--- src/rtl/merger_output_framer.sv ---
// Frames one sorted run from the merged-output FIFO onto an AXI4-Stream master.
// Uses a 2-entry registered skid buffer and checks sort order over the whole run.
module merger_output_framer #(
    parameter int C_AXIS_TDATA_WIDTH = 512,
    parameter int C_SORTER_BIT_WIDTH = 32,
    parameter int P                  = 16,
    parameter int LP_KEY_WIDTH       = 32,
    parameter bit ASCENDING          = 1'b1
) (
    input  logic                            m_axis_aclk,
    input  logic                            m_axis_areset,
    input  logic                            i_start,
    input  logic [31:0]                     i_num_beats,
    input  logic                            i_fifo_empty,
    input  logic [P*C_SORTER_BIT_WIDTH-1:0] i_fifo_data,
    output logic                            o_fifo_deq,
    output logic                            m_axis_tvalid,
    input  logic                            m_axis_tready,
    output logic [C_AXIS_TDATA_WIDTH-1:0]   m_axis_tdata,
    output logic [C_AXIS_TDATA_WIDTH/8-1:0] m_axis_tkeep,
    output logic                            m_axis_tlast,
    output logic                            o_busy,
    output logic                            o_done,
    output logic                            o_order_err,
    output logic [31:0]                     o_beat_count
);

    typedef enum logic [1:0] {S_IDLE, S_RUN, S_DRAIN, S_DONE} state_t;

    state_t state, state_nxt;

    logic [31:0]                   num_beats;
    logic [31:0]                   pulled;
    logic [1:0]                    occ;
    logic [C_AXIS_TDATA_WIDTH-1:0] skid0_data, skid1_data;
    logic                          skid0_last, skid1_last;
    logic [LP_KEY_WIDTH-1:0]       last_key;
    logic                          first_elem;
    logic                          order_viol;
    logic                          start_ok;
    logic                          fifo_pop;
    logic                          hs;
    logic                          entry_last;
    logic [LP_KEY_WIDTH-1:0]       keys [P];

    function automatic logic out_of_order(input logic [LP_KEY_WIDTH-1:0] prev,
                                          input logic [LP_KEY_WIDTH-1:0] cur);
        return ASCENDING ? (cur < prev) : (cur > prev);
    endfunction

    assign start_ok      = (state == S_IDLE) & i_start;
    assign fifo_pop      = (state == S_RUN) & ~i_fifo_empty & (pulled < num_beats) & (occ < 2'd2);
    assign m_axis_tvalid = (occ != 2'd0);
    assign hs            = m_axis_tvalid & m_axis_tready;
    assign entry_last    = (pulled == num_beats - 32'd1);

    assign o_fifo_deq    = fifo_pop;
    assign m_axis_tdata  = skid0_data;
    assign m_axis_tlast  = m_axis_tvalid & skid0_last;
    assign m_axis_tkeep  = m_axis_tvalid ? '1 : '0;
    assign o_busy        = (state != S_IDLE);
    assign o_done        = (state == S_DONE);

    always_comb begin
        for (int unsigned i = 0; i < P; i++) begin
            keys[i] = i_fifo_data[i*C_SORTER_BIT_WIDTH +: LP_KEY_WIDTH];
        end
    end

    // Element 0 is chained to the previous entry's last key except on a run's first entry.
    always_comb begin
        order_viol = ~first_elem & out_of_order(last_key, keys[0]);
        for (int unsigned i = 1; i < P; i++) begin
            if (out_of_order(keys[i-1], keys[i])) begin
                order_viol = 1'b1;
            end
        end
    end

    always_comb begin
        state_nxt = state;
        case (state)
            S_IDLE:  if (i_start) state_nxt = (i_num_beats == 32'd0) ? S_DONE : S_RUN;
            S_RUN:   if (pulled == num_beats) state_nxt = S_DRAIN;
            S_DRAIN: if (occ == 2'd0) state_nxt = S_DONE;
            S_DONE:  state_nxt = S_IDLE;
            default: state_nxt = S_IDLE;
        endcase
    end

    always_ff @(posedge m_axis_aclk or posedge m_axis_areset) begin
        if (m_axis_areset) begin
            state        <= S_IDLE;
            num_beats    <= '0;
            pulled       <= '0;
            o_beat_count <= '0;
            o_order_err  <= 1'b0;
            last_key     <= '0;
            first_elem   <= 1'b1;
        end else begin
            state <= state_nxt;
            if (start_ok) begin
                num_beats    <= i_num_beats;
                pulled       <= '0;
                o_beat_count <= '0;
                o_order_err  <= 1'b0;
                first_elem   <= 1'b1;
            end
            if (fifo_pop) begin
                pulled     <= pulled + 32'd1;
                last_key   <= keys[P-1];
                first_elem <= 1'b0;
                if (order_viol) o_order_err <= 1'b1;
            end
            if (hs) o_beat_count <= o_beat_count + 32'd1;
        end
    end

    // Slot 0 is always the head; a simultaneous push and pop shifts slot 1 forward.
    always_ff @(posedge m_axis_aclk or posedge m_axis_areset) begin
        if (m_axis_areset) begin
            occ        <= '0;
            skid0_data <= '0;
            skid1_data <= '0;
            skid0_last <= 1'b0;
            skid1_last <= 1'b0;
        end else begin
            case ({fifo_pop, hs})
                2'b10: begin
                    if (occ == 2'd0) begin
                        skid0_data <= i_fifo_data;
                        skid0_last <= entry_last;
                    end else begin
                        skid1_data <= i_fifo_data;
                        skid1_last <= entry_last;
                    end
                    occ <= occ + 2'd1;
                end
                2'b01: begin
                    skid0_data <= skid1_data;
                    skid0_last <= skid1_last;
                    occ        <= occ - 2'd1;
                end
                2'b11: begin
                    if (occ == 2'd1) begin
                        skid0_data <= i_fifo_data;
                        skid0_last <= entry_last;
                    end else begin
                        skid0_data <= skid1_data;
                        skid0_last <= skid1_last;
                        skid1_data <= i_fifo_data;
                        skid1_last <= entry_last;
                    end
                end
                default: ;
            endcase
        end
    end

endmodule

--- config.mk ---
export PLATFORM = ihp-sg13g2
export DESIGN_NAME = merger_output_framer
export DESIGN_NICKNAME = d
export VERILOG_FILES = /design/src/rtl/merger_output_framer.sv
export SDC_FILE = /design/constraint.sdc
export NUM_CORES = 2
export LEC_CHECK = 0
export ABC_AREA = 0
export BUFFER_PORTS_ARGS = -buffer_cell sg13g2_buf_2
export CELL_PAD_IN_SITES_DETAIL_PLACEMENT = 2
export CELL_PAD_IN_SITES_GLOBAL_PLACEMENT = 2
export CORE_ASPECT_RATIO = 0.5
export CORE_MARGIN = 17
export CORE_UTILIZATION = 37
export DETAILED_ROUTE_END_ITERATION = 8
export GPL_ROUTABILITY_DRIVEN = 0
export GPL_TIMING_DRIVEN = 0
export HOLD_SLACK_MARGIN = 0.03
export PLACE_DENSITY_LB_ADDON = 0.08
export SYNTH_ARGS = -nofsm -noshare
export SYNTH_HDL_FRONTEND = slang
export SYNTH_SLANG_ARGS = --single-unit
--- constraint.sdc ---
create_clock -name m_axis_aclk -period 26.2 [get_ports m_axis_aclk]
set_input_delay 1.31 -clock m_axis_aclk [delete_from_list [all_inputs] [get_ports m_axis_aclk]]
set_output_delay 1.31 -clock m_axis_aclk [all_outputs]
set_load 0.01 [all_outputs]
# Yosys cells after proc, flatten, opt, wreduce, memory -nomap -nowiden
# Cells that the tools add are included.
[totals] inputBits=549 register_bits=1160 elab_cells=114
[op_classes] n_addsub=5 eq_ne=15 n_mux=42 n_bitwise=9 n_reduce_logical=13 magnitude_cmp=18
[op_table] operator="$mux 512" count=4
[op_table] operator="$pmux 512 s3" count=1
[op_table] operator="$pmux 512 s2" count=1
[op_table] operator="$lt 32x32->1" count=17
[op_table] operator="$mux 32" count=3
[op_table] operator="$add 32x1->32 const B" count=2
[op_table] operator="$eq 32x32->1" count=2
[op_table] operator="$mux 64" count=1
[op_table] operator="$logic_not 32->1" count=1
[op_table] operator="$sub 32x1->32 const B" count=1
[op_table] operator="$mux 1" count=24
[op_table] operator="$reduce_bool 2->1" count=6
[op_table] operator="$ne 2x2->1 const B" count=5
[op_table] operator="$eq 2x2->1 const B" count=4
[op_table] operator="$mux 2" count=4
[op_table] operator="$pmux 2 s4" count=1
[op_table] operator="$and 1x1->1" count=7
[op_table] operator="$eq 2x1->1 const B" count=3
[op_table] operator="$reduce_and 3->1" count=2
[op_table] operator="$logic_not 2->1" count=2
[op_table] operator="$pmux 2 s2" count=1
[op_table] operator="$pmux 1 s3" count=1
[op_table] operator="$reduce_bool 3->1" count=1
[op_table] operator="$add 2x1->2 const B" count=1
[op_table] operator="other kinds (6)" count=7

# Depth between registers and ports, before layout
[depth] ltp_word=19 depth_mapped=20

# Least setup slack after synthesis
# OpenSTA, ideal clock, no wires.
[synth_timing] path_kind="input to output" startpoint="input i_fifo_empty" endpoint="output o_fifo_deq" n_path_buf=4 cell_stages=8 path_slack_ns=22.710 arrival_ns=2.180 cell_sequence="nor4_1 -> nand4_1 -> or3_1 -> buf_4 -> inv_4 -> buf_2 -> buf_4 -> buf_2"
[synth_via] elab_chain_cells=4
[synth_rtl] item="start, declared" line="14" source="input logic i_fifo_empty,"
[synth_rtl] item="$not 1->1" line="52" source="assign fifo_pop = (state == S_RUN) & ~i_fifo_empty & (pulled < num_beats) & (occ < 2'd2);"
[synth_rtl] item="$and 1x1->1 (3 in series)" line="52"
[synth_rtl] item="end, declared" line="16" source="output logic o_fifo_deq,"
# No other way between the ends.

# Worst setup path after layout
[layout_timing] startpoint="register pulled[24]" endpoint="output o_fifo_deq"
[layout_via] elab_chain_cells=3
[layout_rtl] item="start, declared" line="33" source="logic [31:0] pulled;"
[layout_rtl] item="start signal, assigned" line="110" source="pulled <= pulled + 32'd1;"
[layout_rtl] item="$lt 32x32->1" line="52"
[layout_rtl] item="$and 1x1->1 (2 in series)" line="52"
# No other way between the ends.

==> summary.md <==
| Metric | Value |
|---|---|
| Die Width | 826 µm |
| Sequential area share after synthesis | 0.490 |
| Number of setup buffers added after CTS | 0 |
| Number of buffers inserted by hold repair at cts | 0 |
| Unique cell type count in the Yosys netlist | 38 |
| Summed instance area of the synthesized netlist | 116000 µm² |
| Maximum clock frequency | ~220 MHz |
| Pre-CTS setup slack | 21620 ps |
| Clock sinks | ~1200 |
| Number of rows created at floorplan | 104 |
| Skew-Pair Late Insertion Delay | 400 ps |
| Initial Util | 0.373 |
| Aggregate global-route resource usage | 0.145 |
| Startpoint of the worst setup timing path | pulled[24] |
| Overall via count from detail_route | 60306 |
| Initial DRC count | around 4400 |
| Clock period minus worst slack | 4550 ps |
| Data arrival time of the critical path | 3240 ps |
| Wire length of the first global-routing pass | 577 mm |
| Final worst clock skew | ~14 ps |
| Maximum number of buffers from clock root to sink | 4 |
| Leakage power summed over all cells | 11.5 µW |
| Outcome | completed |
| Residual antenna-violating net count after detailed routing | 0 |
| Unrepaired setup endpoints after global routing | no |
| Launch instance of the worst register-to-register path | pulled[24] |
| Number of tap instances | 0 |
| Total Routed Length | 419 mm |
| Metal2 wire length | 227 mm |
| Average cell area after synthesis | 14.8 µm² |
| Total number of yosys warnings | 1 |
| Ratio of cells with drive above 1 in the final layout | 0.133 |
| Type of origin of the critical path | flip-flop |
| Classification of the worst-slack hold path | flip-flop to flip-flop |
| Number of max-fanout violations in the final report | 0 |
| # IOs | ~1200 |
| Clock tree from TritonCTS | done |
| Cts repair resizes | 0 |
| Kind of critical path | flip-flop to output pin |
| Routed wl Metal3 | 176 mm |
| Max-cap violations | 0 |
| Layout-stage area growth over the synthesis result | 16.5% |
| Fraction of the cycle the final worst path needs | 0.174 |
| Maximum net fanout on the critical path | 8 |
| Slew at the pin closest to its max-slew limit | between 700 and 800 ps |
| Via count of the first global-routing pass | 63551 |
| Core Box Area | ~310000 µm² |
| Root buffer cell | sg13g2_buf_16 |
| R2R cell count | 19 |
| Crit path capture type | output pin |
| Required time of the critical path | roughly 25000 ps |
| Area of combinational cells with multiple inputs | 42800 µm² |
| Total length of routed Metal4 wires | 15.0 mm |
| Pin count of the biggest net entering global routing | 9 |
| Worst Setup Slack, final | roughly 22000 ps |
| Number of H-tree levels | 5 |
| Total count of hold-check failures in the final report | 0 |
| DRC errors left | 0 |
| Syn Nets | about 8400 |
| Core occupancy in the finished layout | 0.434 |
| Die height | 430 µm |
| Worst setup path endpoint | o_fifo_deq |
| Power Dens Cells | 57.4 nW/µm² |
| Wire length per cell after detailed routing | 45.2 µm |
| Sum of net half-perimeters after detailed placement | 342 mm |
| Sum of internal, switching and leakage power | 7750 µW |
| Post-synth top flop | sg13g2_dfrbpq_1 |
| Number of I/O port buffers | 686 |
| Final Setup Violations | 0 |
| Maximum vdd drop | about 1400 µV |
| Length of the first detailed-routing pass in iterations | 5 |
| Fillcell total | a little over 20000 |
| Number of antenna violations at the first check in global routing | 34 |
| Number of buffers created by CTS | 186 |
| Max-slew headroom at the worst pin | 0.719 |
| Count of final max-slew check failures | 0 |
| CTS clk-pin slew, worst paths | about 30 ps |
| Total number of nets in the final design | 9788 |
| Total global routing overflow | 0 |
| Instance count of the mapped netlist | 7853 |
| Synthesis-stage register bit count | 1160 |
| Die Outline Area | 355000 µm² |
| Number of instances in the placed design | 9051 |
| Vias per cell | 6.51 |
| Sequential cell area | 56800 µm² |
| R2r setup slk | 22840 ps |
| Capturing point of the worst reg2reg path | m_axis_tdata[31] |
| Final non-filler cell total | 9259 |
==> logic make-up (layout without fill, tap and decap cells) <==
group           after synthesis  after routing  share of synthesized area
compound gates             1770           1770                      0.169
xor+xnor                    153            153                     0.0191
buf+inv                    2307           3706                      0.142
flops                      1160           1160                      0.490
mux                          61             61                    0.00954
other cells                   0              7                          0
simple gates               2402           2402                      0.171
==> stage by stage <==
step | hold slack, ps | setup TNS [ps] | cell area, µm²
2_1_floorplan | 263 | 0 | 116000
3_3_place_gp | 275 | -5359170 | 122000
3_5_place_dp | 288 | 0 | 126000
4_1_cts | 281 | 0 | 135000
5_1_grt | 304 | 0 | 135000
6_report | 295 | 0 | 135000
==> flip-flops by register name, indices dropped and copies added (netlist names) <==
register      flops
m_axis_tdata    512
skid1_data      512
last_key         32
num_beats        32
o_beat_count     32
pulled           32
occ               2
state             2
first_elem        1
o_order_err       1
skid0_last        1
skid1_last        1
==> critical path: stages, from the launching register on <==
cell and delay [ps]:
sg13g2_dfrbpq_1 180, sg13g2_buf_4 100, sg13g2_xnor2_1 210, sg13g2_nand4_1 150
sg13g2_nor3_1 320, sg13g2_and4_1 230, sg13g2_buf_1 110, sg13g2_nand2b_1 70
sg13g2_a21o_1 130, sg13g2_nand4_1 60, sg13g2_or3_1 100, sg13g2_buf_4 110
sg13g2_inv_4 50, sg13g2_buf_2 110, sg13g2_buf_1 220, sg13g2_buf_4 150
sg13g2_buf_1 210, sg13g2_buf_2 210, sg13g2_buf_2 120
==> worst min-delay path by stage <==
stage | slack (ps) | endpoint | cells past startpoint | start
6_report | 290 | skid1_last | 2 | skid1_last
4_1_cts | 280 | m_axis_tdata[217] | 2 | skid1_data[217]
5_1_grt | 300 | m_axis_tdata[217] | 2 | skid1_data[217]
3_3_place_gp | 280 | skid1_last | 2 | skid1_last
2_1_floorplan | 260 | skid1_last | 2 | skid1_last
3_5_place_dp | 290 | skid1_last | 2 | skid1_last
==> placed cells by master, fill, tap and decap left out, types with 64 or more instances in the layout <==
| cell | netlist | routed |
|---|---|---|
| sg13g2_a21oi_1 | 174 | 174 |
| sg13g2_a221oi_1 | 607 | 607 |
| sg13g2_a22oi_1 | 70 | 70 |
| sg13g2_buf_1 | 649 | 1161 |
| sg13g2_buf_16 | 0 | 201 |
| sg13g2_buf_2 | 151 | 837 |
| sg13g2_buf_4 | 135 | 135 |
| sg13g2_dfrbpq_1 | 1160 | 1160 |
| sg13g2_inv_1 | 1319 | 1319 |
| sg13g2_nand2_1 | 758 | 758 |
| sg13g2_nand2b_1 | 298 | 298 |
| sg13g2_nand3_1 | 86 | 86 |
| sg13g2_nand4_1 | 78 | 78 |
| sg13g2_nor2_1 | 700 | 700 |
| sg13g2_nor2b_1 | 179 | 179 |
| sg13g2_nor3_1 | 81 | 81 |
| sg13g2_nor4_1 | 64 | 64 |
| sg13g2_o21ai_1 | 880 | 880 |
| sg13g2_xnor2_1 | 83 | 83 |
| sg13g2_xor2_1 | 70 | 70 |
==> layout make-up <==
cell class                      instances  area share
Sequential cell                      1160       0.420
Clock buffer                          201      0.0675
Multi-Input combinational cell       4386       0.317
Antenna cell                            7    0.000282
Inverter                             1321      0.0533
Buffer                                986      0.0684
Timing Repair Buffer                 1198      0.0735
==> synthesized netlist by cell type (51+ instances only) <==
master | count | area, µm²
sg13g2_a21oi_1 | 174 | 1580
sg13g2_a221oi_1 | 607 | 8810
sg13g2_a22oi_1 | 70 | 759
sg13g2_buf_1 | 649 | 4710
sg13g2_buf_2 | 151 | 1370
sg13g2_buf_4 | 135 | 1960
sg13g2_buf_8 | 51 | 1200
sg13g2_dfrbpq_1 | 1160 | 56800
sg13g2_inv_1 | 1319 | 7180
sg13g2_mux2_1 | 61 | 1110
sg13g2_nand2_1 | 758 | 5500
sg13g2_nand2b_1 | 298 | 2700
sg13g2_nand3_1 | 86 | 780
sg13g2_nand4_1 | 78 | 849
sg13g2_nor2_1 | 700 | 5080
sg13g2_nor2b_1 | 179 | 1620
sg13g2_nor3_1 | 81 | 735
sg13g2_nor4_1 | 64 | 697
sg13g2_o21ai_1 | 880 | 7980
sg13g2_xnor2_1 | 83 | 1200
sg13g2_xor2_1 | 70 | 1020
==> layer usage <==
metal   up-vias  track usage  part of all wire
Metal1    29185            -                 -
Metal4       14      0.00686             0.036
Metal5        -            0           0.00024
Metal2    29820        0.366              0.54
Metal3     1287        0.222              0.42
==> where the power goes <==
group	internal [µW]	total, µW	switching, µW
Clock	1120	1740	608
Sequential	3520	3740	227
Combinational	921	2270	1350
(Power assumes the default switching activity.)
